### src/rtl/round_clock_gen.sv
// Purpose : sequences the clock/clear pins of an external cascaded 2x4-bit ripple
//           round counter: one clear pulse, ROUNDS count pulses, then a DONE strobe.
// Latency : START sampled on edge 0 -> BUSY for 2+2*ROUNDS cycles, DONE the cycle after.
// Backpr. : HOLD freezes the current CNT_CLK level (never adds/drops an edge); START
//           is only accepted in IDLE and is otherwise dropped.
//
// Ports:
//   CLK      system clock, rising-edge
//   CLR      asynchronous active-low reset
//   START    run request (IDLE only)
//   HOLD     pause pulse generation while high
//   CNT_CLK  counter clock drive (counter advances on its falling edge)
//   CNT_CLR  counter clear drive, active-high, taken on a CNT_CLK falling edge
//   SHADOW   value the external counter is expected to hold
//   BUSY     high from the first CLR_HI cycle through the last PULSE_LO cycle
//   DONE     one-cycle completion strobe
module round_clock_gen #(
    parameter int ROUNDS = 64,
    parameter int CNT_W  = 8
) (
    input  logic             CLK,
    input  logic             CLR,
    input  logic             START,
    input  logic             HOLD,
    output logic             CNT_CLK,
    output logic             CNT_CLR,
    output logic [CNT_W-1:0] SHADOW,
    output logic             BUSY,
    output logic             DONE
);

    // SHADOW must never wrap inside a run: ROUNDS < 2^CNT_W, i.e. ROUNDS >> CNT_W == 0.
    generate
        if (ROUNDS < 1 || ROUNDS > 255 || (ROUNDS >> CNT_W) != 0) begin : g_bad_param
            $error("round_clock_gen: ROUNDS must be 1..255 and below 2**CNT_W");
        end
    endgenerate

    typedef enum logic [2:0] {
        S_IDLE,
        S_CLR_HI,
        S_CLR_LO,
        S_PULSE_HI,
        S_PULSE_LO,
        S_FINISH
    } state_t;

    localparam logic [CNT_W-1:0] LAST_RND  = CNT_W'(ROUNDS - 1);
    localparam logic [CNT_W-1:0] ROUNDS_CW = CNT_W'(ROUNDS);

    state_t             state_q,   state_d;
    logic [CNT_W-1:0]   rnd_q,     rnd_d;
    logic [CNT_W-1:0]   shadow_q,  shadow_d;
    logic               cnt_clk_q, cnt_clk_d;
    logic               cnt_clr_q, cnt_clr_d;
    logic               busy_q,    busy_d;
    logic               done_q,    done_d;

    always_comb begin
        state_d   = state_q;
        rnd_d     = rnd_q;
        shadow_d  = shadow_q;
        cnt_clk_d = 1'b0;
        cnt_clr_d = 1'b0;
        busy_d    = 1'b0;
        done_d    = 1'b0;

        // Next-state selection.
        unique case (state_q)
            S_IDLE:     if (START) state_d = S_CLR_HI;
            S_CLR_HI:   state_d = S_CLR_LO;   // HOLD deliberately ignored during clear
            S_CLR_LO:   state_d = S_PULSE_HI;
            S_PULSE_HI: if (!HOLD) state_d = S_PULSE_LO;
            S_PULSE_LO: begin
                if (!HOLD) begin
                    if (rnd_q == LAST_RND) begin
                        state_d = S_FINISH;
                    end else begin
                        state_d = S_PULSE_HI;
                        rnd_d   = rnd_q + 1'b1;
                    end
                end
            end
            S_FINISH:   state_d = S_IDLE;
            default:    state_d = S_IDLE;
        endcase

        // Outputs are decoded from the state being entered so that every output
        // is a flop aligned with state_q; nothing from an input reaches a pin
        // without a register in between.
        unique case (state_d)
            S_CLR_HI: begin
                cnt_clr_d = 1'b1;
                cnt_clk_d = 1'b1;
                busy_d    = 1'b1;
            end
            S_CLR_LO: begin
                // Falling CNT_CLK with CNT_CLR high clears the external counter.
                cnt_clr_d = 1'b1;
                busy_d    = 1'b1;
                shadow_d  = '0;
                rnd_d     = '0;
            end
            S_PULSE_HI: begin
                // Clear drops on the rising edge; the counter only looks at
                // clear on a falling edge, so this is safe.
                cnt_clk_d = 1'b1;
                busy_d    = 1'b1;
            end
            S_PULSE_LO: begin
                busy_d = 1'b1;
                // Count only on entry: a held PULSE_LO is still a single falling edge.
                if (state_q != S_PULSE_LO) shadow_d = shadow_q + 1'b1;
            end
            S_FINISH: begin
                done_d   = 1'b1;
                shadow_d = ROUNDS_CW;
            end
            default: ;
        endcase
    end

    always_ff @(posedge CLK or negedge CLR) begin
        if (!CLR) begin
            state_q   <= S_IDLE;
            rnd_q     <= '0;
            shadow_q  <= '0;
            cnt_clk_q <= 1'b0;
            cnt_clr_q <= 1'b0;
            busy_q    <= 1'b0;
            done_q    <= 1'b0;
        end else begin
            state_q   <= state_d;
            rnd_q     <= rnd_d;
            shadow_q  <= shadow_d;
            cnt_clk_q <= cnt_clk_d;
            cnt_clr_q <= cnt_clr_d;
            busy_q    <= busy_d;
            done_q    <= done_d;
        end
    end

    assign CNT_CLK = cnt_clk_q;
    assign CNT_CLR = cnt_clr_q;
    assign SHADOW  = shadow_q;
    assign BUSY    = busy_q;
    assign DONE    = done_q;

endmodule
### config.mk
export PLATFORM = asap7
export DESIGN_NAME = round_clock_gen
export DESIGN_NICKNAME = d
export VERILOG_FILES = /design/src/rtl/round_clock_gen.sv
export SDC_FILE = /design/constraint.sdc
export NUM_CORES = 1
export LEC_CHECK = 0
export ABC_AREA = 1
export BUFFER_PORTS_ARGS = -buffer_cell BUFx2_ASAP7_75t_R
export CAP_MARGIN = 20
export CORE_MARGIN = 1
export CORE_UTILIZATION = 40
export CORNER = BC
export CTS_CLUSTER_SIZE = 28
export DETAILED_ROUTE_END_ITERATION = 7
export GPL_TIMING_DRIVEN = 0
export HOLD_SLACK_MARGIN = 8.0
export MAX_ROUTING_LAYER = M5
export PLACE_DENSITY = 0.71
export SLEW_MARGIN = 20
export SYNTH_ARGS = -nofsm -noshare
export SYNTH_HDL_FRONTEND = slang
export SYNTH_SLANG_ARGS = --single-unit
### constraint.sdc
# times in ps, capacitances in fF
create_clock -name CLK -period 580 [get_ports CLK]
set_input_delay 116 -clock CLK [delete_from_list [all_inputs] [get_ports CLK]]
set_output_delay 116 -clock CLK [all_outputs]
set_load 1 [all_outputs]
* Word-level counts from Yosys, hierarchy flattened
Index checks and enable logic that the tools add are counted.
W data, S select, Z words.
** Word-level totals
- Bits in registers :: 23
- Bits of input ports :: 4
- Output and inout bits :: 12
- Word-level logic and storage cells :: 46
** Cells by class
- Add/subtract/negate cells :: 2
- Equal/unequal tests :: 14
- Muxes and demuxes :: 15
- Reductions and logical operators :: 8
** Operators with widths (count)
- $mux W8 :: 5
- $pmux W8 S3 :: 1
- $add A8 B1 Y8 const B :: 2
- $pmux W3 S5 :: 1
- $eq A3 B2 Y1 const B :: 4
- $mux W3 :: 4
- $eq A3 B3 Y1 const B :: 3
- $eq A8 B6 Y1 const B :: 1
- $eq A3 B1 Y1 const B :: 2
- $mux W1 :: 4
- $ne A2 B1 Y1 const B :: 2
- $reduce_or A2 Y1 :: 2
- $reduce_or A4 Y1 :: 1
- $logic_not A3 Y1 :: 1
- $ne A3 B3 Y1 const B :: 1
- $reduce_and A3 Y1 :: 1
- $reduce_bool A3 Y1 :: 1
- $ne A2 B2 Y1 const B :: 1
- $reduce_and A2 Y1 :: 1
- $reduce_bool A2 Y1 :: 1

* Logic depth before layout (Yosys ltp)
Gate-level depths: netlist of run 1.
- Word-level depth :: 7
- Mapped depth :: 10
- Mapped depth without buffers :: 9

* Worst setup path after synthesis of run 1
No wires, ideal clock.
- Path type :: input port to flip-flop
- From :: input port HOLD
- To :: register shadow_q[0] (netlist: SHADOW[0])
- Library setup time :: 15.3 ps
- Arrival time :: 245.1 ps
- Required time :: 564.7 ps
- Slack :: 319.6 ps
- Stages on the path :: 9
- Path buffers :: 2
- Cell sequence :: BUFx4f INVx1 AND2x4 AOI21x1 AND2x2 BUFx12f INVx5 NAND2x2 OAI21x1
** Between the ends
- Cells in the longest elaborated chain, start to end :: 5
- Elaborated cells on any way between the ends :: 10
- Those cells by class :: eq/ne: 4; mux: 4; reduce/logical: 2
** Ends and longest elaborated chain
- start: declaration :: line 24 : input logic HOLD,
- $mux W3, on equally long branches :: line 75, 73
- $pmux W3 S5 (*) :: line 69 : unique case (state_q)
- $eq A3 B3 Y1 or $eq A3 B2 Y1 (tied branches) :: line 91 : unique case (state_d)
- $ne A2 B2 Y1 (no line) or $reduce_bool A3 Y1 (tied branches)
- $reduce_and A2 Y1 (no line)
- end signal: assignment :: line 135 : shadow_q <= shadow_d;
- end: declaration :: line 53 : logic [CNT_W-1:0] shadow_q, shadow_d;
Every way passes the cells marked *; elsewhere a longest branch is shown, timed or not.
A chain may end at the register's enable or synchronous reset.

* Final worst setup path of run 1
- From :: input port START
- To :: register shadow_q[0] (netlist: SHADOW[0])
** Between the ends
- Cells in the longest elaborated chain, start to end :: 5
- Elaborated cells on any way between the ends :: 9
- Those cells by class :: eq/ne: 4; mux: 3; reduce/logical: 2
** Ends and longest elaborated chain
- start: declaration :: line 23 : input logic START,
- $mux W3 (*) :: line 70 : S_IDLE: if (START) state_d = S_CLR_HI;
- $pmux W3 S5 (*) :: line 69
- $eq A3 B3 Y1 or $eq A3 B2 Y1 (tied branches) :: line 91
- $ne A2 B2 Y1 (no line) or $reduce_bool A3 Y1 (tied branches)
- $reduce_and A2 Y1 (no line)
Marks and branches as above.

==> results of run 1 <==
report_power, final:
group	total, mW	switching [mW]	internal, mW
Sequential	0.0707	0.0132	0.0575
Combinational	0.142	0.0818	0.0597
Clock	0.0276	0.0183	0.00927
layout make-up:
type | count | area share
inverter | 28 | 0.0512
tie | 23 | 0.0388
tap | 54 | 0.0608
timing repair buffer | 14 | 0.0394
buffer | 4 | 0.0259
clock buffer | 4 | 0.0113
sequential | 23 | 0.337
multi-input combinational | 98 | 0.436
state kept, by name (all words and copies together), names as in the netlist:
register	cells
DONE	1
CNT_CLR	1
CNT_CLK	1
BUSY	1
SHADOW	8
rnd_q	8
state_q	3
metal layers:
layer | vias up | global-route usage
M1 | 553 | -
M7 | - | -
M6 | 0 | -
M4 | 12 | 0.0144
M5 | 0 | 0.0180
M3 | 42 | 0.101
M2 | 772 | 0.101
stage by stage:
step | std cells | utilization | total power [mW]
3_3_place_gp | 244 | 0.475 | 0.214
4_1_cts | 248 | 0.480 | 0.242
6_report | 248 | 0.480 | 0.240
5_1_grt | 248 | 0.480 | 0.249
3_5_place_dp | 244 | 0.475 | 0.215
2_1_floorplan | 176 | - | 0.197
layout by cell type, fill, tap and decap left out, types with 4 or more instances in the layout:
cell type,instances
NOR2x1,7
AO21x1,4
DFFASRHQNx1,23
TIEHIx1,23
XOR2x2,4
AND3x1,7
AOI21x1,6
NAND2x1,12
AND2x2,5
OR4x1,4
OAI21x1,21
BUFx2,18
INVx1,26
NAND2x2,5
OA21x2,5
logic make-up after synthesis:
family,after synthesis,share of synthesized area
buffers and inverters,32,0.0905
other,1,0.00198
XOR/XNOR,4,0.0291
flip-flops,23,0.395
AND/OR/NAND/NOR,53,0.266
AO/OA/AOI/OAI,41,0.217
synthesized netlist by cell type, drive strengths merged:
library cell	n	area, um^2
AND3	7	0.612
OR4	4	0.408
AOI21	6	0.700
NOR3	2	0.452
AND2	8	0.875
DFFASRHQN	23	8.72
NAND3	3	0.481
NOR2	10	1.05
OA211	1	0.117
BUF	4	0.671
TIEHI	1	0.0437
INV	28	1.33
AOI211	3	0.525
NAND2	17	1.78
OAI21	21	2.45
OA21	5	0.510
OR3	1	0.102
AND4	1	0.102
AOI22	1	0.146
XOR2	4	0.642
AO21	4	0.350
path summary, 6_finish.rpt:
| path | startpoint | endpoint | slack (ps) | cells past startpoint |
|---|---|---|---|---|
| worst max-delay path | START | SHADOW[0]$_DFFE_PN0P_ | 339 | 10 |
| worst min-delay path | rnd_q[3]$_DFFE_PN0P_ | rnd_q[3]$_DFFE_PN0P_ | 45 | 1 |
| worst max register to register | state_q[0]$_DFF_PN0_ | SHADOW[0]$_DFFE_PN0P_ | 344 | 8 |
| worst min register to register | rnd_q[3]$_DFFE_PN0P_ | rnd_q[3]$_DFFE_PN0P_ | 45 | 1 |
| max in group asynchronous | CLR | SHADOW[0]$_DFFE_PN0P_ | 477 | 1 |
| min in group asynchronous | CLR | CNT_CLR$_DFF_PN0_ | 86 | 1 |
==> impl_metrics.env, run 1 <==
export IMPL_max_slew_margin_rel=0.676
export IMPL_power_leakage_nw=13.0
export IMPL_post_cts_resized=0
export IMPL_ys_types=29
export IMPL_cts_max_level=1
export IMPL_min_period_ps=241
export IMPL_fin_hold_ws_ps=45.4
export IMPL_cpMostUsedCell="NAND2x2"
export IMPL_ant_nets=0
export IMPL_crit_chain="BUFx2, INVx1, NAND2x1, AND2x2, NOR2x1, NAND2x2, NOR2x2, NAND2x2, NAND2x2, OAI21x1"
export IMPL_wirelength_um=324
export IMPL_placementRows=27
export IMPL_ctsHoldBuffers=0
export IMPL_regArea_um2=8.72
export IMPL_dp_hpwl_um=251
export IMPL_ys_ff_latch=23
export IMPL_slowest_stage="NOR2x2"
export IMPL_fmax_mhz=4150
export IMPL_postCtsSetupBuffers=0
export IMPL_placed_area_um2=25.6
export IMPL_peakVddDrop_mv=2.48
export IMPL_wl_m2_um=128
export IMPL_crit_type="in2reg"
export IMPL_synth_area_per_cell_um2=0.143
export IMPL_yosysWarningCount=1
export IMPL_areaGrowthSynthToFinish_pct=17.4
export IMPL_worst_path_buf_inv=2
export IMPL_drtPass1Iterations=2
export IMPL_grt_pass1_vias=1275
export IMPL_finalMaxSlewViolations=0
export IMPL_initial_utilization=0.409
export IMPL_dr_first_iter_drc_count=10
export IMPL_fill_cells=317
export IMPL_antenna_cells=0
export IMPL_crit_required_ps=602
export IMPL_ctsLongestPathBuffers=2
export IMPL_clk_pin_slew_ps=28
export IMPL_grt_max_degree=24
export IMPL_multi_input_area_um2=11.3
export IMPL_critical_path_arrival_ps=263
export IMPL_maxCapViolCount=0
export IMPL_ios=16
export IMPL_p_per_area_nw_per_um2=9260
export IMPL_fin_area_um2=25.9
export IMPL_clock_sinks=23
export IMPL_grt_overflow_total=0
export IMPL_place_congestion=0.544
export IMPL_m3_length_um=167
export IMPL_route_m4_wl_um=17
export IMPL_crit_path_end_kind="flip-flop"
export IMPL_critical_path_top_delay_family="simple AND/OR/NAND/NOR gates"
export IMPL_routedWlPerCell_um=1.31
export IMPL_track_usage=0.0631
export IMPL_syn_area_um2=22.1
export IMPL_worst_pin_slew_ps=104
export IMPL_pre_cts_slack_ps=301
export IMPL_drive_gt1_frac=0.268
export IMPL_finalClockSkew_ps=3.14
export IMPL_numCtsBuffers=3
export IMPL_cp_start_kind="input pin"
export IMPL_synth_cells=154
export IMPL_vias=1379
export IMPL_finalCritPeriodShare=0.416
export IMPL_die_area_um2=88.8
export IMPL_cts_tree="built"
export IMPL_cpPeakStageDelay_ps=24
export IMPL_synth_seq_area_share=0.395
export IMPL_worst_path_max_fanout=8
export IMPL_rsz0062_at_grt="false"
export IMPL_hold_violations=0
export IMPL_status="complete, no violations"
export IMPL_drc_errors=0
export IMPL_fin_ws_ps=339
export IMPL_maxUsedRoutingLayer="M5"
export IMPL_cts_root_buf="BUFx2"
export IMPL_die_h_um=9.43
export IMPL_coreArea_um2=53.9
export IMPL_clock_latency_ps=36
export IMPL_io_buffers=14
export IMPL_avgViaCountPerCell=5.56
export IMPL_die_w_um=9.43
export IMPL_finalSetupTns_ps=0
export IMPL_setup_violations_final=0
export IMPL_worstHoldPathType="reg2reg"
export IMPL_grt_pass1_wl_um=552
export IMPL_finalNetCount=199
Power figures use the tool's default switching activity.
==> run 2, diff against run 1 <==
--- a/config.mk
+++ b/config.mk
@@ -5,7 +5,7 @@
 export SDC_FILE = /design/constraint.sdc
 export NUM_CORES = 1
 export LEC_CHECK = 0
-export ABC_AREA = 1
+export ABC_AREA = 0
 export BUFFER_PORTS_ARGS = -buffer_cell BUFx2_ASAP7_75t_R
 export CAP_MARGIN = 20
 export CORE_MARGIN = 1
@@ -16,7 +16,7 @@
 export GPL_TIMING_DRIVEN = 0
 export HOLD_SLACK_MARGIN = 8.0
 export MAX_ROUTING_LAYER = M5
-export PLACE_DENSITY = 0.71
+export PLACE_DENSITY = 0.74
 export SLEW_MARGIN = 20
 export SYNTH_ARGS = -nofsm -noshare
 export SYNTH_HDL_FRONTEND = slang
==> constraint.sdc (replaced) <==
# times in ps, capacitances in fF
create_clock -name CLK -period 200 [get_ports CLK]
set_input_delay 40 -clock CLK [delete_from_list [all_inputs] [get_ports CLK]]
set_output_delay 40 -clock CLK [all_outputs]
set_load 1 [all_outputs]
==> impl_metrics.env, run 2 <==
export IMPL_status="complete, no violations"
export IMPL_placementRows=25
export IMPL_async_flop_share=1.00
export IMPL_peakVddDrop_mv=4.74
export IMPL_die_h_um=8.84
export IMPL_grt_pass1_wl_um=581
export IMPL_synth_area_top_cells="DFFASRHQNx1, AO21x1, INVx1"
export IMPL_crit_required_ps=223
export IMPL_pwr_share_seq=0.343
export IMPL_dr_first_iter_drc_count=12
export IMPL_grt_pass1_vias=1329
export IMPL_clock_latency_ps=35
export IMPL_intPower_mw=0.368
export IMPL_hold_violations=0
export IMPL_dp_hpwl_um=254
export IMPL_yosysTopAreaCellShare=0.466
export IMPL_grt_max_degree=24
export IMPL_r2r_end="rnd_q[2]$_DFFE_PN0P_"
export IMPL_finalClockSkew_ps=3.19
export IMPL_p_per_area_nw_per_um2=25800
export IMPL_crit_path_end_kind="flip-flop"
export IMPL_drive_gt1_frac=0.304
export IMPL_initial_utilization=0.408
export IMPL_ant_nets=0
export IMPL_yosys_top_cells_count="INVx1, DFFASRHQNx1, AO21x1"
export IMPL_cpPeakStageDelay_ps=48
export IMPL_clock_sinks=23
export IMPL_die_area_um2=78.2
export IMPL_areaGrowthSynthToFinish_pct=24.9
export IMPL_finalCritPeriodShare=0.989
export IMPL_routedWlPerCell_um=1.48
export IMPL_synth_seq_area_share=0.466
export IMPL_min_period_ps=198
export IMPL_power_switching_mw=0.236
export IMPL_finalMaxSlewViolations=0
export IMPL_die_w_um=8.84
export IMPL_worstHoldPathType="in2async"
export IMPL_track_usage=0.0738
export IMPL_switching_share=0.391
export IMPL_max_slew_margin_rel=0.764
export IMPL_power_leakage_nw=11.3
export IMPL_drc_errors=0
export IMPL_setup_violations_final=0
export IMPL_vias=1330
export IMPL_route_m4_wl_um=23
export IMPL_cts_root_buf="BUFx2"
export IMPL_comb_power_share=0.479
export IMPL_worst_path_max_fanout=7
export IMPL_numCtsBuffers=3
export IMPL_io_buffers=15
export IMPL_m3_length_um=193
export IMPL_coreArea_um2=45.9
export IMPL_crit_chain="OR4x1, OR5x1, BUFx3, AND3x4, NAND3x2, AND3x2"
export IMPL_avgViaCountPerCell=5.76
export IMPL_synth_cells=135
export IMPL_ios=16
export IMPL_place_congestion=0.574
export IMPL_critical_path_arrival_ps=221
export IMPL_finalNetCount=186
export IMPL_reg2regPathDepth=6
export IMPL_clockPowerShare=0.178
export IMPL_syn_area_um2=18.7
export IMPL_drtPass1Iterations=3
export IMPL_worst_pin_slew_ps=75.7
export IMPL_fmax_mhz=5060
export IMPL_mostFrequentLayoutCells="DFFASRHQNx1, TIEHIx1, INVx1, BUFx2, AO21x1"
export IMPL_yosysMostFrequentCell="INVx1"
export IMPL_ctsLongestPathBuffers=2
export IMPL_ys_ff_latch=23
export IMPL_fin_ws_ps=2.19
export IMPL_grt_overflow_total=0
export IMPL_dp_cells=222
export IMPL_crit_type="reg2reg"
export IMPL_ys_types=28
export IMPL_maxCapViolCount=0
export IMPL_yosysTopAreaCell="DFFASRHQNx1"
export IMPL_slowest_stage="DFFASRHQNx1"
export IMPL_antenna_cells=0
export IMPL_cp_start_kind="flip-flop"
export IMPL_clk_pin_slew_ps=29
export IMPL_ys_flop_type="DFFASRHQNx1"
export IMPL_cts_tree="built"
export IMPL_rsz0062_at_grt="true"
export IMPL_yosysWarningCount=1
export IMPL_wirelength_um=342
export IMPL_wl_m2_um=120
export IMPL_synth_area_per_cell_um2=0.139
export IMPL_cts_max_level=1
export IMPL_pre_cts_slack_ps=-1.56
export IMPL_ff2ff_setup_slack_ps=2
export IMPL_layoutNonFillerInstCount=231
export IMPL_r2r_start="rnd_q[3]$_DFFE_PN0P_"
-- run 2: power groups by stage --
stage / clock (mW) / combinational (mW) / sequential (mW)
after global routing: 0.114 / 0.303 / 0.210
after CTS: 0.110 / 0.286 / 0.207
after detailed placement: 0 / 0.276 / 0.213
final: 0.107 / 0.290 / 0.207
after global placement: 0 / 0.272 / 0.212
after floorplan: 0 / 0.228 / 0.209
-- run 2: kinds of logic (layout without fill, tap and decap cells) --
group,count (synthesis),count (layout),synth area share
and+or+nand+nor,44,44,0.223
AOI/OAI and AO/OA,35,35,0.206
buffers and inverters,29,53,0.0763
DFF,23,23,0.466
xor gates and xnor gates,3,3,0.0265
other,1,23,0.00234
-- run 2: worst max path at each step --
stage	from	to	slack (ps)	cells after the start
floorplan	rnd_q[1]$_DFFE_PN0P_	rnd_q[2]$_DFFE_PN0P_	6	6
global placement	rnd_q[1]$_DFFE_PN0P_	rnd_q[2]$_DFFE_PN0P_	0.1	6
detailed placement	rnd_q[1]$_DFFE_PN0P_	rnd_q[2]$_DFFE_PN0P_	-2	6
CTS	state_q[0]$_DFF_PN0_	rnd_q[7]$_DFFE_PN0P_	0.9	6
global route	rnd_q[3]$_DFFE_PN0P_	rnd_q[2]$_DFFE_PN0P_	-3	6
finish	rnd_q[3]$_DFFE_PN0P_	rnd_q[2]$_DFFE_PN0P_	2	6
-- run 2: critical path: cells and delay by family, from the launching register on --
kind,cells,cell delay [ps]
buf+inv,1,19
flops,1,48
simple gates,5,117
-- run 2: per-stage QoR --
stage               TNS (ps)  utilization  power, mW  hold WS (ps)  cell area, um^2
floorplan                  0            -      0.436          23.1             19.9
global placement           0        0.489      0.484          39.2             22.5
detailed placement     -1.56        0.489      0.490          39.9             22.5
CTS                        0        0.505      0.604          11.2             23.2
global route           -3.40        0.509      0.627          9.72             23.4
finish                     0        0.509      0.604          10.2             23.4
-- run 2: per-layer routing --
layer	up-vias	share of wire	global-route usage
M1	529	-	-
M2	740	0.35	0.114
M3	53	0.56	0.130
M4	8	0.067	0.0133
M5	0	0.012	0.0140
M6	0	0	-
M7	-	0	-
-- run 2: final cells by class --
class,instances,area (um^2)
Inverter,24,1.06
Clock buffer,4,0.452
Tap cell,50,1.46
Multi-Input combinational cell,82,8.78
Tie cell,23,1.01
Fill cell,239,22.5
Sequential cell,23,8.72
Buffer,5,0.379
Timing Repair Buffer,20,1.53
-- run 2: timing repair --
action | CTS | global route
pin swaps | 0 | 2
gates resized for setup | 1 | 1
hold buffers | 0 | 0
endpoints found under the setup margin | 2 | 4
setup buffers | 3 | 2
==> run 3, diff against run 2 <==
--- a/config.mk
+++ b/config.mk
@@ -8,6 +8,8 @@
 export ABC_AREA = 0
 export BUFFER_PORTS_ARGS = -buffer_cell BUFx2_ASAP7_75t_R
 export CAP_MARGIN = 20
+export CELL_PAD_IN_SITES_DETAIL_PLACEMENT = 0
+export CELL_PAD_IN_SITES_GLOBAL_PLACEMENT = 1
 export CORE_MARGIN = 1
 export CORE_UTILIZATION = 40
 export CORNER = BC
@@ -16,7 +18,8 @@
 export GPL_TIMING_DRIVEN = 0
 export HOLD_SLACK_MARGIN = 8.0
 export MAX_ROUTING_LAYER = M5
-export PLACE_DENSITY = 0.74
+export PLACE_DENSITY = 0.86
+export REMOVE_ABC_BUFFERS = 1
 export SLEW_MARGIN = 20
 export SYNTH_ARGS = -nofsm -noshare
 export SYNTH_HDL_FRONTEND = slang
==> impl_metrics.env, run 3 (synthesis results as in run 2) <==
export IMPL_crit_chain="OR4x1, OR5x2, BUFx6f, OA21x2, AO21x1, OA21x2"
export IMPL_placementRows=25
export IMPL_clockPowerShare=0.132
export IMPL_worst_path_max_fanout=7
export IMPL_cts_tree="built"
export IMPL_wirelength_um=337
export IMPL_fmax_mhz=5050
export IMPL_finalMaxSlewViolations=0
export IMPL_drtPass1Iterations=2
export IMPL_avgViaCountPerCell=6.06
export IMPL_ios=16
export IMPL_maxCapViolCount=0
export IMPL_ant_nets=0
export IMPL_die_w_um=8.84
export IMPL_drc_errors=0
export IMPL_finalClockSkew_ps=3.03
export IMPL_dr_first_iter_drc_count=26
export IMPL_slowest_stage="DFFASRHQNx1"
export IMPL_drive_gt1_frac=0.289
export IMPL_cts_max_level=1
export IMPL_io_buffers=15
export IMPL_clock_sinks=23
export IMPL_hold_violations=0
export IMPL_grt_overflow_total=0
export IMPL_p_per_area_nw_per_um2=25500
export IMPL_cpPeakStageDelay_ps=46
export IMPL_track_usage=0.0723
export IMPL_cpMostUsedCell="OA21x2"
export IMPL_crit_path_end_kind="flip-flop"
export IMPL_clk_pin_slew_ps=28
export IMPL_comb_power_share=0.507
export IMPL_crit_path_end="SHADOW[2]$_DFFE_PN0P_"
export IMPL_ff2ff_setup_slack_ps=2
export IMPL_rsz0062_at_grt="true"
export IMPL_ctsLongestPathBuffers=2
export IMPL_crit_type="reg2reg"
export IMPL_worst_pin_slew_ps=73.3
export IMPL_crit_required_ps=234
export IMPL_r2r_end="SHADOW[2]$_DFFE_PN0P_"
export IMPL_worst_path_buf_inv=1
export IMPL_areaGrowthSynthToFinish_pct=22.9
export IMPL_worstHoldPathType="in2async"
export IMPL_finalNetCount=185
export IMPL_grt_pass1_wl_um=562
export IMPL_intPower_mw=0.352
export IMPL_place_congestion=0.508
export IMPL_reg2regPathDepth=6
export IMPL_power_leakage_nw=11.0
export IMPL_finalCritPeriodShare=0.990
export IMPL_die_area_um2=78.2
export IMPL_status="complete, no violations"
export IMPL_cp_depth=6
export IMPL_cp_start_kind="flip-flop"
export IMPL_grt_max_degree=24
export IMPL_dp_hpwl_um=245
export IMPL_min_period_ps=198
export IMPL_clock_latency_ps=35
export IMPL_ctsHoldBuffers=0
export IMPL_final_common_cell="INVx1"
export IMPL_mostFrequentLayoutCells="INVx1, DFFASRHQNx1, TIEHIx1, BUFx2, AO21x1"
export IMPL_coreArea_um2=45.9
export IMPL_initial_utilization=0.408
export IMPL_grt_pass1_vias=1307
export IMPL_fill_cells=265
export IMPL_setup_worst_path_start="rnd_q[1]$_DFFE_PN0P_"
export IMPL_power_switching_mw=0.235
export IMPL_r2r_start="rnd_q[1]$_DFFE_PN0P_"
export IMPL_max_slew_margin_rel=0.771
export IMPL_power_total_mw=0.587
export IMPL_die_h_um=8.84
export IMPL_finalSetupTns_ps=0
export IMPL_pwr_share_seq=0.361
export IMPL_numCtsBuffers=3
export IMPL_vias=1393
export IMPL_antenna_cells=0
export IMPL_routedWlPerCell_um=1.47
export IMPL_cts_root_buf="BUFx2"
export IMPL_switching_share=0.401
export IMPL_critical_path_top_delay_family="simple AND/OR/NAND/NOR gates"
export IMPL_setup_violations_final=0
export IMPL_peakVddDrop_mv=5.52
export IMPL_critical_path_arrival_ps=232
==> run 3: final cells by class <==
cell class	instances	area [um^2]	share of cell area
multi-input cells	82	8.54	0.371
tie cells	23	1.01	0.0437
repair buffers	24	1.94	0.0843
well taps	50	1.46	0.0634
flip-flops and latches	23	8.72	0.379
clock buffers	4	0.292	0.0127
inverters	24	1.05	0.0456
==> run 3: timing repair <==
item	4_1_cts	5_1_grt
pin swaps	1	1
setup buffers	7	2
setup endpoints to repair	8	5
resized for setup	1	0
==> run 3: worst min-delay path by stage <==
stage | start | slack (ps) | endpoint | depth (start not counted)
2_1_floorplan | CLR | 23 | BUSY$_DFF_PN0_ | 0
3_3_place_gp | rnd_q[3]$_DFFE_PN0P_ | 39 | rnd_q[3]$_DFFE_PN0P_ | 1
3_5_place_dp | rnd_q[3]$_DFFE_PN0P_ | 40 | rnd_q[3]$_DFFE_PN0P_ | 1
4_1_cts | CLR | 11 | SHADOW[7]$_DFFE_PN0P_ | 1
5_1_grt | CLR | 10 | SHADOW[4]$_DFFE_PN0P_ | 1
6_report | CLR | 11 | SHADOW[7]$_DFFE_PN0P_ | 1
==> run 3: per-stage QoR <==
| step | hold WS (ps) | utilization | area [um^2] | setup WS [ps] | cells |
|---|---|---|---|---|---|
| 2_1_floorplan | 23.1 | - | 19.3 | -6.35 | 152 |
| 3_3_place_gp | 39.4 | 0.476 | 21.9 | -14.9 | 217 |
| 3_5_place_dp | 39.8 | 0.476 | 21.9 | -17.6 | 217 |
| 4_1_cts | 10.7 | 0.497 | 22.8 | 1.98 | 228 |
| 5_1_grt | 10.2 | 0.501 | 23.0 | -1.28 | 230 |
| 6_report | 10.6 | 0.501 | 23.0 | 1.96 | 230 |
==> run 3: per-layer routing <==
layer / vias to the layer above / routed length (um) / global-route usage
M1: 528 / - / -
M2: 781 / 123 / 0.123
M3: 73 / 177 / 0.111
M4: 11 / 26 / 0.0106
M5: 0 / 10 / 0.0246
M6: 0 / 0 / -
M7: - / 0 / -
==> run 3: power by group through the flow <==
stage                     Clock [mW]  Combinational (mW)  Sequential (mW)
after CTS                     0.0798               0.281            0.214
final                         0.0772               0.298            0.212
after global placement             0               0.247            0.226
after detailed placement           0               0.250            0.228
after floorplan                    0               0.205            0.221
after global routing          0.0849               0.310            0.214
